[src/rtl/jtcps1_stars_rom.sv]
// Star-field ROM responder: fetches 32-bit words as two 16-bit SDRAM beats
// and keeps a one-entry cache that drives rom_ok.
module jtcps1_stars_rom #(
    parameter int              AW   = 22,
    parameter logic [AW-1:0]   BASE = '0
)(
    input  logic          clk,
    input  logic          rst,
    input  logic          rom_cs,
    input  logic [12:0]   rom_addr,
    output logic [31:0]   rom_data,
    output logic          rom_ok,
    output logic [AW-1:0] sdram_addr,
    output logic          sdram_req,
    input  logic          sdram_ack,
    input  logic          sdram_dst,
    input  logic [15:0]   sdram_din
);

    typedef enum logic [1:0] {IDLE, REQ, LO, HI} state_t;

    state_t        state, state_nx;
    logic [12:0]   fetch_addr, fetch_nx;
    logic [12:0]   cached_addr, cached_nx;
    logic          valid, valid_nx;
    logic          req_nx;
    logic [AW-1:0] addr_nx;
    logic [31:0]   data_nx;

    assign rom_ok = valid & rom_cs & (cached_addr == rom_addr);

    always_ff @(posedge clk) begin
        if (rst) begin
            state       <= IDLE;
            sdram_req   <= 1'b0;
            sdram_addr  <= '0;
            rom_data    <= '0;
            valid       <= 1'b0;
            cached_addr <= '0;
            fetch_addr  <= '0;
        end else begin
            state       <= state_nx;
            sdram_req   <= req_nx;
            sdram_addr  <= addr_nx;
            rom_data    <= data_nx;
            valid       <= valid_nx;
            cached_addr <= cached_nx;
            fetch_addr  <= fetch_nx;
        end
    end

    always_comb begin
        state_nx  = state;
        req_nx    = sdram_req;
        addr_nx   = sdram_addr;
        data_nx   = rom_data;
        valid_nx  = valid;
        cached_nx = cached_addr;
        fetch_nx  = fetch_addr;
        case (state)
            IDLE: begin
                if (rom_cs && !rom_ok) begin
                    fetch_nx = rom_addr;
                    // low beat address; the arbiter supplies the +1 beat itself
                    addr_nx  = BASE + AW'({rom_addr, 1'b0});
                    req_nx   = 1'b1;
                    valid_nx = 1'b0;
                    state_nx = REQ;
                end
            end
            REQ: begin
                if (sdram_ack) begin
                    req_nx   = 1'b0;
                    state_nx = LO;
                end
            end
            LO: begin
                if (sdram_dst) begin
                    data_nx[15:0] = sdram_din;
                    state_nx      = HI;
                end
            end
            HI: begin
                if (sdram_dst) begin
                    data_nx[31:16] = sdram_din;
                    cached_nx      = fetch_addr;
                    valid_nx       = 1'b1;
                    state_nx       = IDLE;
                end
            end
            default: state_nx = IDLE;
        endcase
    end

endmodule
[config.mk]
export PLATFORM = ihp-sg13g2
export DESIGN_NAME = jtcps1_stars_rom
export DESIGN_NICKNAME = d
export VERILOG_FILES = /design/src/rtl/jtcps1_stars_rom.sv
export SDC_FILE = /design/constraint.sdc
export NUM_CORES = 1
export LEC_CHECK = 0
export ABC_AREA = 1
export BUFFER_PORTS_ARGS = -buffer_cell sg13g2_buf_4
export CORE_MARGIN = 18
export CORE_UTILIZATION = 57
export CTS_CLUSTER_SIZE = 8
export DETAILED_ROUTE_END_ITERATION = 7
export PLACE_DENSITY = 0.87
export SYNTH_ARGS = -nofsm -noshare
export SYNTH_HDL_FRONTEND = slang
export SYNTH_SLANG_ARGS = --single-unit
[constraint.sdc]
create_clock -name clk -period 1.63 [get_ports clk]
set_clock_uncertainty 0.1 [all_clocks]
set_input_delay 0.0815 -clock clk [delete_from_list [all_inputs] [get_ports clk]]
set_output_delay 0.0815 -clock clk [all_outputs]
set_load 0.1 [all_outputs]
==> results of run 1 <==
-- kinds of logic (layout without fill, tap and decap cells) --
group	count (synthesis)	in the layout	share of synthesized area [%]
AOI/OAI and AO/OA	122	122	20.1
buffers and inverters	91	223	12.1
xor gates and xnor gates	4	4	1.05
and+or+nand+nor	72	72	11.4
other	2	71	0.263
DFF	62	62	55.0
-- worst paths after layout --
kind / start / end / slack (ps) / cells past startpoint
worst min register to register: rom_data[8]$_SDFFE_PP0P_ / rom_data[8]$_SDFFE_PP0P_ / 190 / 2
worst min-delay path: sdram_ack / sdram_req$_SDFFE_PP0P_ / 40 / 5
worst max-delay path: cached_addr[1]$_SDFFE_PP0P_ / fetch_addr[1]$_SDFFE_PP0P_ / 200 / 11
worst max register to register: cached_addr[1]$_SDFFE_PP0P_ / fetch_addr[1]$_SDFFE_PP0P_ / 200 / 11
-- flip-flops by register name (all words and copies together), names as in the netlist --
signal       cells
rom_data        32
cached_addr     13
fetch_addr      13
state            2
sdram_req        1
valid            1
-- synthesized netlist by cell type (all sizes together) --
| library cell | instances |
|---|---|
| nand4 | 4 |
| and2 | 1 |
| nand3 | 5 |
| nand2 | 34 |
| nor2 | 15 |
| buf | 28 |
| nor3 | 1 |
| nor4 | 1 |
| tiehi | 1 |
| tielo | 1 |
| nand3b | 1 |
| xnor2 | 1 |
| o21ai | 61 |
| nand2b | 8 |
| inv | 63 |
| nor2b | 2 |
| xor2 | 3 |
| a21oi | 61 |
| dfrbpq | 62 |
-- through the flow --
step           instances  instance area (um^2)  total power, uW  hold WS (ps)  util [%]
2_1_floorplan        422                  6020             2930          34.2         -
3_3_place_gp         503                  7090             3120           125      76.6
3_5_place_dp         503                  7090             3140           130      76.6
4_1_cts              554                  8010             4350          27.1      86.6
5_1_grt              554                  8010             4500          56.0      86.6
6_report             554                  8010             4350          37.4      86.6
-- final cells by class --
| type | count | share of cell area, % |
|---|---|---|
| clock buffer | 17 | 4.89 |
| clock inverter | 2 | 0.136 |
| inverter | 63 | 4.48 |
| multi-input combinational | 198 | 22.5 |
| sequential | 62 | 37.9 |
| tie | 71 | 6.43 |
| timing repair buffer | 141 | 23.7 |
-- layout by cell type, fill, tap and decap left out, types with 3 or more instances in the layout --
cell type      Yosys  final
dfrbpq_1          62     62
inv_1             54     56
nand3_1            5      5
buf_8              3     16
nor2_1            12     12
o21ai_1           61     61
nand4_1            4      4
inv_2              9      9
a21oi_1           60     60
buf_1             20     27
nand2_1           25     25
nand2_2            9      9
buf_4              2     81
tielo              1      9
dlygate4sd3_1      0     32
nand2b_1           8      8
tiehi              1     62
nor2_2             3      3
xor2_1             3      3
-- per-layer routing --
| layer | GRT usage (%) | wire length, um |
|---|---|---|
| Metal2 | 27.5 | 7130 |
| Metal3 | 13.6 | 4790 |
| Metal4 | 1.10 | 686 |
| Metal5 | 0 | 25 |
-- tightest hold or removal path: stages --
cell and delay, ps:
buf_4 60, nand3b_1 100, nand3_1 90, nand2_1 40, a21oi_1 60
-- power groups by stage --
stage	sequential (uW)	combinational (uW)	clock, uW
2_1_floorplan	2630	295	0
6_report	2280	905	1170
4_1_cts	2280	892	1180
3_5_place_dp	2300	841	0
3_3_place_gp	2300	824	0
5_1_grt	2290	957	1250
==> metrics.md, run 1 <==
| Metric | Value |
|---|---|
| WL per Instance | `22.8 um` |
| Gr usage total | `10.1%` |
| Starting Density | `59.7%` |
| Synth Warn # | `1` |
| Final setup fails | `0` |
| Nets | `588` |
| Share of cells above drive strength 1 | `22.2%` |
| Die Wd | `134 um` |
| Final TNS setup | `0 ps` |
| Synth area leaders | `dfrbpq_1 (55%), o21ai_1 (10%), a21oi_1 (9.9%), inv_1 (5.3%), nand2_1 (3.3%)` |
| Yosys top cell area share | `55.0%` |
| Netlist Area Pre-Place | `5520 um^2` |
| Final min period | `1430 ps` |
| Reg power frac | `52.4%` |
| Mean post-synth cell area | `15.6 um^2` |
| Count of final hold-check violations | `0` |
| Clock edge transition at the registers on the reported setup and hold paths | `30 ps` |
| HPWL after detailed placement | `9360 um` |
| Max-fanout violation count | `1` |
| MaxCap Viol Count | `0` |
| Clock power frac | `26.8%` |
| Switching Fraction | `25.6%` |
| Area leader, netlist | `dfrbpq_1` |
| Tightest Hold Check Type | `in -> reg` |
| # H-tree levels | `4` |
| Sw power | `1120 uW` |
| FP Rows | `25` |
| Unrepaired setup endpoints after global routing | `false` |
| CTS Buffer Depth | `2` |
| Drt via density | `5.28` |
| Post-synthesis sequential area ratio | `55.0%` |
| DRC violation total after the first TritonRoute iteration | `195` |
| Max rail drop VDD | `0.00430 V` |
| Gpl congestion | `0.504` |
| Post-CTS Setup Bufs | `0` |
| Int Power | `3240 uW` |
| CTS tree | `done` |
| Clock sinks | `62` |
| IO Pins | `90` |
| Yosys cell types | `28` |
| Largest net degree at the start of global routing | `17` |
| Slew @ Worst Pin | `312 ps` |
| F_max | `700 MHz` |
| Max FO, Critical Path | `7` |
| Pleak | `0.149 uW` |
| Required @ worst endpoint | `1740 ps` |
| Slew HR | `87.5%` |
| Combinational share of power | `20.8%` |
| Vias | `2,926` |
| CP peak stage delay | `260 ps` |
| Fillers | `328` |
| Hold buffer count at cts | `32` |
| # DRC | `0` |
| Synth Register Bits | `62` |
| Crit path kind | `reg -> reg` |
| Setup slack after layout | `202 ps` |
| IO buf count | `80` |
| Multi-input gate area | `1800 um^2` |
| Crit path cell chain | `inv_2 > nand2_1 > nand2_2 > nor2_2 > nand2_1 > nor2_2 > nand2_2 > nand3_1 > buf_1 > o21ai_1 > a21oi_1` |
| Core area | `9250 um^2` |
| Antenna-violating nets left | `0` |
| Crit path max-delay family | `simple AND/OR/NAND/NOR gates` |
| Synth Instances | `353` |
| Fin. max-slew vios | `0` |
| Drt first pass iters | `4` |
| Tap cells | `0` |
| Final period util | `87.6%` |
| Antenna cells | `0` |
| Die area | `18,100 um^2` |
| Worst-skew pair later-pin latency | `330 ps` |
| Setup crit start kind | `register` |
| Storage element area | `3040 um^2` |
| Die Y | `134 um` |
| CTS root buffer | `buf_4` |
| Crit. End Element | `register` |
| Number of global-route vias before repair | `2,996` |
| Critical Path AT | `1530 ps` |
| Post-Route WL | `12,600 um` |
| Layout area overhead | `45.2%` |
| Cts bufs inserted | `17` |
| Slowest CP cell | `nand3_1` |
| Placement Setup Slack | `267 ps` |
| First-pass GRT wire length | `19,700 um` |
| Overflow after GRT | `0` |
| Initial antenna violation count | `0` |
| Failing checks | `fanout limit` |
| Resize count post-CTS | `0` |
| Status | `complete, but fails checks` |
| CP bufs+invs | `2` |
| Power per cell area | `543 nW/um^2` |
Power figures use the tool's default switching activity.
==> run 2: changes to the inputs <==
CORE_UTILIZATION = 50   (was 57)
PLACE_DENSITY = 0.77   (was 0.87)
==> metrics.md, run 2 (synthesis gave the netlist of run 1 again) <==
| Metric | Value |
|---|---|
| Core area | `10,700 um^2 (was 9250 um^2)` |
| Share of cells above drive strength 1 | `22.4% (was 22.2%)` |
| Largest net degree at the start of global routing | `17 (unchanged)` |
| Slew @ Worst Pin | `317 ps (was 312 ps)` |
| Max FO, Critical Path | `3 (was 7)` |
| HPWL after detailed placement | `8850 um (was 9360 um)` |
| Power per cell area | `539 nW/um^2 (was 543 nW/um^2)` |
| Fin. max-slew vios | `0 (unchanged)` |
| Unrepaired setup endpoints after global routing | `false (unchanged)` |
| # H-tree levels | `4 (unchanged)` |
| Required @ worst endpoint | `1740 ps (about the same)` |
| Crit. End Element | `register (unchanged)` |
| Pwr Total | `4340 uW (was 4350 uW)` |
| Drt via density | `4.93 (was 5.28)` |
| Clock edge transition at the registers on the reported setup and hold paths | `30 ps (about the same)` |
| Pleak | `0.229 uW (was 0.149 uW)` |
| Status | `complete, but fails checks (unchanged)` |
| Crit path kind | `reg -> reg (unchanged)` |
| Die area | `19,900 um^2 (was 18,100 um^2)` |
| IO buf count | `80 (unchanged)` |
| Starting Density | `51.7% (was 59.7%)` |
| CTS tree | `done (unchanged)` |
| Final period util | `92.0% (was 87.6%)` |
| Most flops, register | `rom_data (unchanged)` |
| Initial antenna violation count | `0 (unchanged)` |
| First-pass GRT wire length | `17,800 um (was 19,700 um)` |
| Placement Setup Slack | `248 ps (was 267 ps)` |
| FP Rows | `27 (was 25)` |
| Gpl congestion | `0.493 (was 0.504)` |
| MaxCap Viol Count | `0 (unchanged)` |
| Layout area overhead | `46.1% (was 45.2%)` |
| Max-fanout violation count | `1 (unchanged)` |
| Commonest non-fill, non-tap cell in the layout | `buf_4 (unchanged)` |
| Setup slack after layout | `130 ps (was 202 ps)` |
| Max rail drop VDD | `0.00468 V (was 0.00430 V)` |
| Most frequent cells in the layout | `buf_4 (82), dfrbpq_1 (62), tiehi (62) (was buf_4 (81), dfrbpq_1 (62), tiehi (62))` |
| Worst-skew pair later-pin latency | `330 ps (about the same)` |
| Setup crit start kind | `register (unchanged)` |
| Final setup fails | `0 (unchanged)` |
| Post-Route WL | `11,200 um (was 12,600 um)` |
| Nets | `591 (was 588)` |
| Critical Path AT | `1610 ps (was 1530 ps)` |
| F_max | `667 MHz (was 700 MHz)` |
| CTS Buffer Depth | `2 (unchanged)` |
| Failing checks | `fanout limit (unchanged)` |
| Cts bufs inserted | `17 (unchanged)` |
| IO Pins | `90 (unchanged)` |
| CTS root buffer | `buf_4 (unchanged)` |
| # DRC | `0 (unchanged)` |
| WL per Instance | `20.1 um (was 22.8 um)` |
| Die Y | `141 um (was 134 um)` |
| Tap cells | `0 (unchanged)` |
| Die Wd | `141 um (was 134 um)` |
| DRC violation total after the first TritonRoute iteration | `133 (was 195)` |
| Final min period | `1500 ps (was 1430 ps)` |
| Clock sinks | `62 (unchanged)` |
| Largest regs | `rom_data x32, cached_addr x13, fetch_addr x13 (unchanged)` |
| Antenna-violating nets left | `0 (unchanged)` |
| Slew HR | `87.4% (was 87.5%)` |
| Vias | `2,748 (was 2,926)` |
| Overflow after GRT | `0 (unchanged)` |
| Drt first pass iters | `4 (unchanged)` |
| Final TNS setup | `0 ps (unchanged)` |
| Gr usage total | `8.06% (was 10.1%)` |
| Number of global-route vias before repair | `2,810 (was 2,996)` |
| Tightest Hold Check Type | `in -> reg (unchanged)` |
| Max reg flops | `32 (unchanged)` |
| Antenna cells | `0 (unchanged)` |
| Count of final hold-check violations | `0 (unchanged)` |
run 2: cell count changes in the layout (fill, tap and decap cells not counted):
cell / before / now
buf_4: 81 / 82
dlygate4sd3_1: 32 / 34
nand2_1: 25 / 24
nand2_2: 9 / 10
run 2: report_power, final:
group,internal (uW),switching [uW]
logic,276,626
registers,2230,48.8
clock network,741,422
run 2: worst paths after layout:
| kind | from | endpoint | slack [ps] | cells after the start |
|---|---|---|---|---|
| setup / recovery | cached_addr[5]$_SDFFE_PP0P_ | sdram_req$_SDFFE_PP0P_ | 130 | 13 |
| hold reg to reg | rom_data[6]$_SDFFE_PP0P_ | rom_data[6]$_SDFFE_PP0P_ | 190 | 2 |
| setup reg to reg | cached_addr[5]$_SDFFE_PP0P_ | sdram_req$_SDFFE_PP0P_ | 130 | 13 |
| hold / removal | sdram_ack | state[0]$_SDFFE_PP0P_ | 80 | 5 |
run 2: final cells by class:
class                           count  area (um^2)
Clock inverter                      2         10.9
Sequential cell                    62         3040
Tie cell                           71          515
Clock buffer                       17          392
Inverter                           63          359
Timing Repair Buffer              144         1950
Multi-Input combinational cell    198         1810
Fill cell                         473         2610
run 2: worst max-delay path, stage by stage, from the launching register on:
cell and delay [ps]:
dfrbpq_1 220, inv_2 40, nand2_1 40, nand2_2 70, nor2_2 60, nand2_1 60, nor2b_2 60, nand2_2 60
nand2_1 50, nand2_2 70, nand3_1 50, nand2_1 60, a21oi_1 70, dlygate4sd3_1 390
run 2: through the flow:
stage	instance area [um^2]	hold WS, ps	util, %	cells
floorplan	6020	34.2	-	422
global placement	7100	131	66.5	504
detailed placement	7100	126	66.5	504
CTS	8060	48.4	75.5	557
global route	8070	91.5	75.5	557
finish	8070	84.5	75.5	557
run 2: per-layer routing:
| layer | wire, um | GRT usage, % |
|---|---|---|
| Metal3 | 4510 | 11.8 |
| Metal4 | 176 | 0 |
| Metal5 | 0 | 0 |
| Metal2 | 6530 | 21.6 |
run 2: timing repair:
item                       in CTS  in global routing
gates resized for setup         0                  1
hold endpoints to repair       50                  0
setup endpoints to repair       0                  1
setup buffers                   0                  0
hold buffers                   34                  0
==> run 3: changes to the inputs <==
--- a/config.mk
+++ b/config.mk
@@ -12,5 +12,6 @@
 export CTS_CLUSTER_SIZE = 8
 export DETAILED_ROUTE_END_ITERATION = 7
-export PLACE_DENSITY = 0.77
+export HOLD_SLACK_MARGIN = 0.03
+export PLACE_DENSITY = 0.81
 export SYNTH_ARGS = -nofsm -noshare
 export SYNTH_HDL_FRONTEND = slang
==> constraint.sdc (replaced) <==
create_clock -name clk -period 1.63 [get_ports clk]
set_clock_uncertainty 0.1 [all_clocks]
set_input_delay 0.2445 -clock clk [delete_from_list [all_inputs] [get_ports clk]]
set_output_delay 0.2445 -clock clk [all_outputs]
set_load 0.1 [all_outputs]
==> metrics.md, run 3 (synthesis gave the netlist of run 1 again) <==
| Metric | Value |
|---|---|
| Final hold slack | `41.0 ps (was 84.5 ps)` |
| WL per Instance | `20.8 um (was 20.1 um)` |
| Required @ worst endpoint | `1290 ps (was 1740 ps)` |
| # H-tree levels | `4 (unchanged)` |
| Initial antenna violation count | `0 (unchanged)` |
| Reg power frac | `52.8% (was 52.5%)` |
| F_max | `650 MHz (was 667 MHz)` |
| Clock sinks | `62 (unchanged)` |
| Antenna-violating nets left | `0 (unchanged)` |
| Flop2flop setup slack | `280 ps (was 130 ps)` |
| Largest net degree at the start of global routing | `17 (unchanged)` |
| Final setup fails | `0 (unchanged)` |
| Cts bufs inserted | `17 (unchanged)` |
| Layout area overhead | `44.0% (was 46.1%)` |
| Most frequent cells in the layout | `buf_4 (80), tiehi (62), o21ai_1 (61) (was buf_4 (82), dfrbpq_1 (62), tiehi (62))` |
| Max-fanout violation count | `1 (unchanged)` |
| Post-Route WL | `11,400 um (was 11,200 um)` |
| Sw power | `1080 uW (was 1100 uW)` |
| Drt first pass iters | `4 (unchanged)` |
| Combinational share of power | `20.4% (was 20.8%)` |
| Failing checks | `fanout limit (unchanged)` |
| Critical Path AT | `1190 ps (was 1610 ps)` |
| Commonest non-fill, non-tap cell in the layout | `buf_4 (unchanged)` |
| Vias | `2,725 (was 2,748)` |
| Clock power frac | `26.8% (about the same)` |
| # DRC | `0 (unchanged)` |
| Status | `complete, but fails checks (unchanged)` |
| Nets | `583 (was 591)` |
| CP peak stage delay | `210 ps (was 390 ps)` |
| Slowest CP cell | `dfrbpq_2 (was dlygate4sd3_1)` |
| Share of cells above drive strength 1 | `24.0% (was 22.4%)` |
| Final TNS setup | `0 ps (unchanged)` |
| Crit path kind | `reg -> out (was reg -> reg)` |
| Clock edge transition at the registers on the reported setup and hold paths | `30 ps (about the same)` |
| Gpl congestion | `0.513 (was 0.493)` |
| Die Wd | `141 um (unchanged)` |
| Largest regs | `rom_data x32, cached_addr x13, fetch_addr x13 (unchanged)` |
| MaxCap Viol Count | `0 (unchanged)` |
| Count of final hold-check violations | `0 (unchanged)` |
| Post-CTS Setup Bufs | `0 (unchanged)` |
| First-pass GRT wire length | `17,700 um (was 17,800 um)` |
| Max reg flops | `32 (unchanged)` |
| Tightest Hold Check Type | `in -> reg (unchanged)` |
| Max rail drop VDD | `0.00556 V (was 0.00468 V)` |
| IO buf count | `80 (unchanged)` |
| Power per cell area | `543 nW/um^2 (was 539 nW/um^2)` |
| Final min period | `1540 ps (was 1500 ps)` |
| Slew @ Worst Pin | `354 ps (was 317 ps)` |
| HPWL after detailed placement | `8910 um (was 8850 um)` |
| CTS Buffer Depth | `2 (unchanged)` |
| Crit. End Element | `output port (was register)` |
| Overflow after GRT | `0 (unchanged)` |
| Setup crit start kind | `register (unchanged)` |
| Final period util | `94.3% (was 92.0%)` |
| Die area | `19,900 um^2 (unchanged)` |
| IO Pins | `90 (unchanged)` |
| Int Power | `3230 uW (was 3250 uW)` |
| Number of global-route vias before repair | `2,767 (was 2,810)` |
| Gr usage total | `8.10% (was 8.06%)` |
| Pleak | `0.230 uW (was 0.229 uW)` |
| CTS root buffer | `buf_4 (unchanged)` |
| Tap cells | `0 (unchanged)` |
| FP Rows | `27 (unchanged)` |
| CTS tree | `done (unchanged)` |
| Max FO, Critical Path | `4 (was 3)` |
| Core area | `10,700 um^2 (unchanged)` |
| Drt via density | `4.96 (was 4.93)` |
| Starting Density | `51.7% (unchanged)` |
| Slew HR | `85.9% (was 87.4%)` |
| Die Y | `141 um (unchanged)` |
| Layout Utilization | `74.5% (was 75.5%)` |
| Most flops, register | `rom_data (unchanged)` |
| Worst-skew pair later-pin latency | `320 ps (was 330 ps)` |
| Crit path cell chain | `inv_1 > nand2_1 > nand4_1 > nor4_2 > nor2b_2 > buf_8 (was inv_2 > nand2_1 > nand2_2 > nor2_2 > nand2_1 > nor2b_2 > nand2_2 > nand2_1 > nand2_2 > nand3_1 > nand2_1 > a21oi_1 > dlygate4sd3_1)` |
| Switching Fraction | `25.1% (was 25.2%)` |
| Pwr Total | `4320 uW (was 4340 uW)` |
| Fin. max-slew vios | `0 (unchanged)` |
| Antenna cells | `0 (unchanged)` |
| Unrepaired setup endpoints after global routing | `false (unchanged)` |
| DRC violation total after the first TritonRoute iteration | `149 (was 133)` |
## run 3: cell count changes in the layout (fill, tap and decap cells not counted), sizes merged
cell,change
buf,+1
dlygate4sd3,-9
## run 3: stage by stage
stage	instances	cell area, um^2	setup slack (ps)
floorplan	422	6020	51.6
global placement	505	7110	197
detailed placement	505	7110	159
CTS	545	7860	18.9
global route	549	7950	0.410
finish	549	7950	92.5
## run 3: critical path: cells and delay by family, from the launching register on
kind	cells	cell delay, ps
AND/OR/NAND/NOR	4	480
flip-flops	1	210
buffers and inverters	2	180
## run 3: layout make-up
cell class | instances | area (um^2)
Clock buffer | 17 | 392
Clock inverter | 2 | 10.9
Fill cell | 489 | 2730
Inverter | 63 | 359
Multi-Input combinational cell | 198 | 1820
Sequential cell | 62 | 3040
Tie cell | 71 | 515
Timing Repair Buffer | 136 | 1810
## run 3: path summary, 6_finish.rpt
| kind | to | cells after the start | startpoint |
|---|---|---|---|
| max | rom_ok | 6 | cached_addr[10]$_SDFFE_PP0P_ |
| max reg2reg | fetch_addr[10]$_SDFFE_PP0P_ | 9 | cached_addr[7]$_SDFFE_PP0P_ |
| min reg2reg | rom_data[12]$_SDFFE_PP0P_ | 2 | rom_data[12]$_SDFFE_PP0P_ |
| min | fetch_addr[5]$_SDFFE_PP0P_ | 3 | rom_addr[5] |
## run 3: power groups by stage
| stage | Combinational, uW | Clock (uW) | Sequential (uW) |
|---|---|---|---|
| 6_report | 882 | 1160 | 2280 |
| 5_1_grt | 936 | 1240 | 2290 |
| 4_1_cts | 874 | 1180 | 2280 |
| 3_5_place_dp | 839 | 0 | 2300 |
| 3_3_place_gp | 830 | 0 | 2300 |
| 2_1_floorplan | 295 | 0 | 2630 |
## run 3: metal layers
| metal | track usage, % | routed length (um) | up-vias |
|---|---|---|---|
| Metal5 | 0 | 16 | - |
| Metal2 | 22.8 | 6700 | 1175 |
| Metal3 | 11.0 | 4440 | 51 |
| Metal4 | 0.0707 | 258 | 2 |
| Metal1 | - | - | 1497 |
## run 3: timing repair
item | 4_1_cts | 5_1_grt
endpoints found under the hold margin | 35 | 4
pin swaps | 0 | 3
resized for setup | 1 | 6
setup endpoints to repair | 1 | 1
hold buffers | 21 | 4
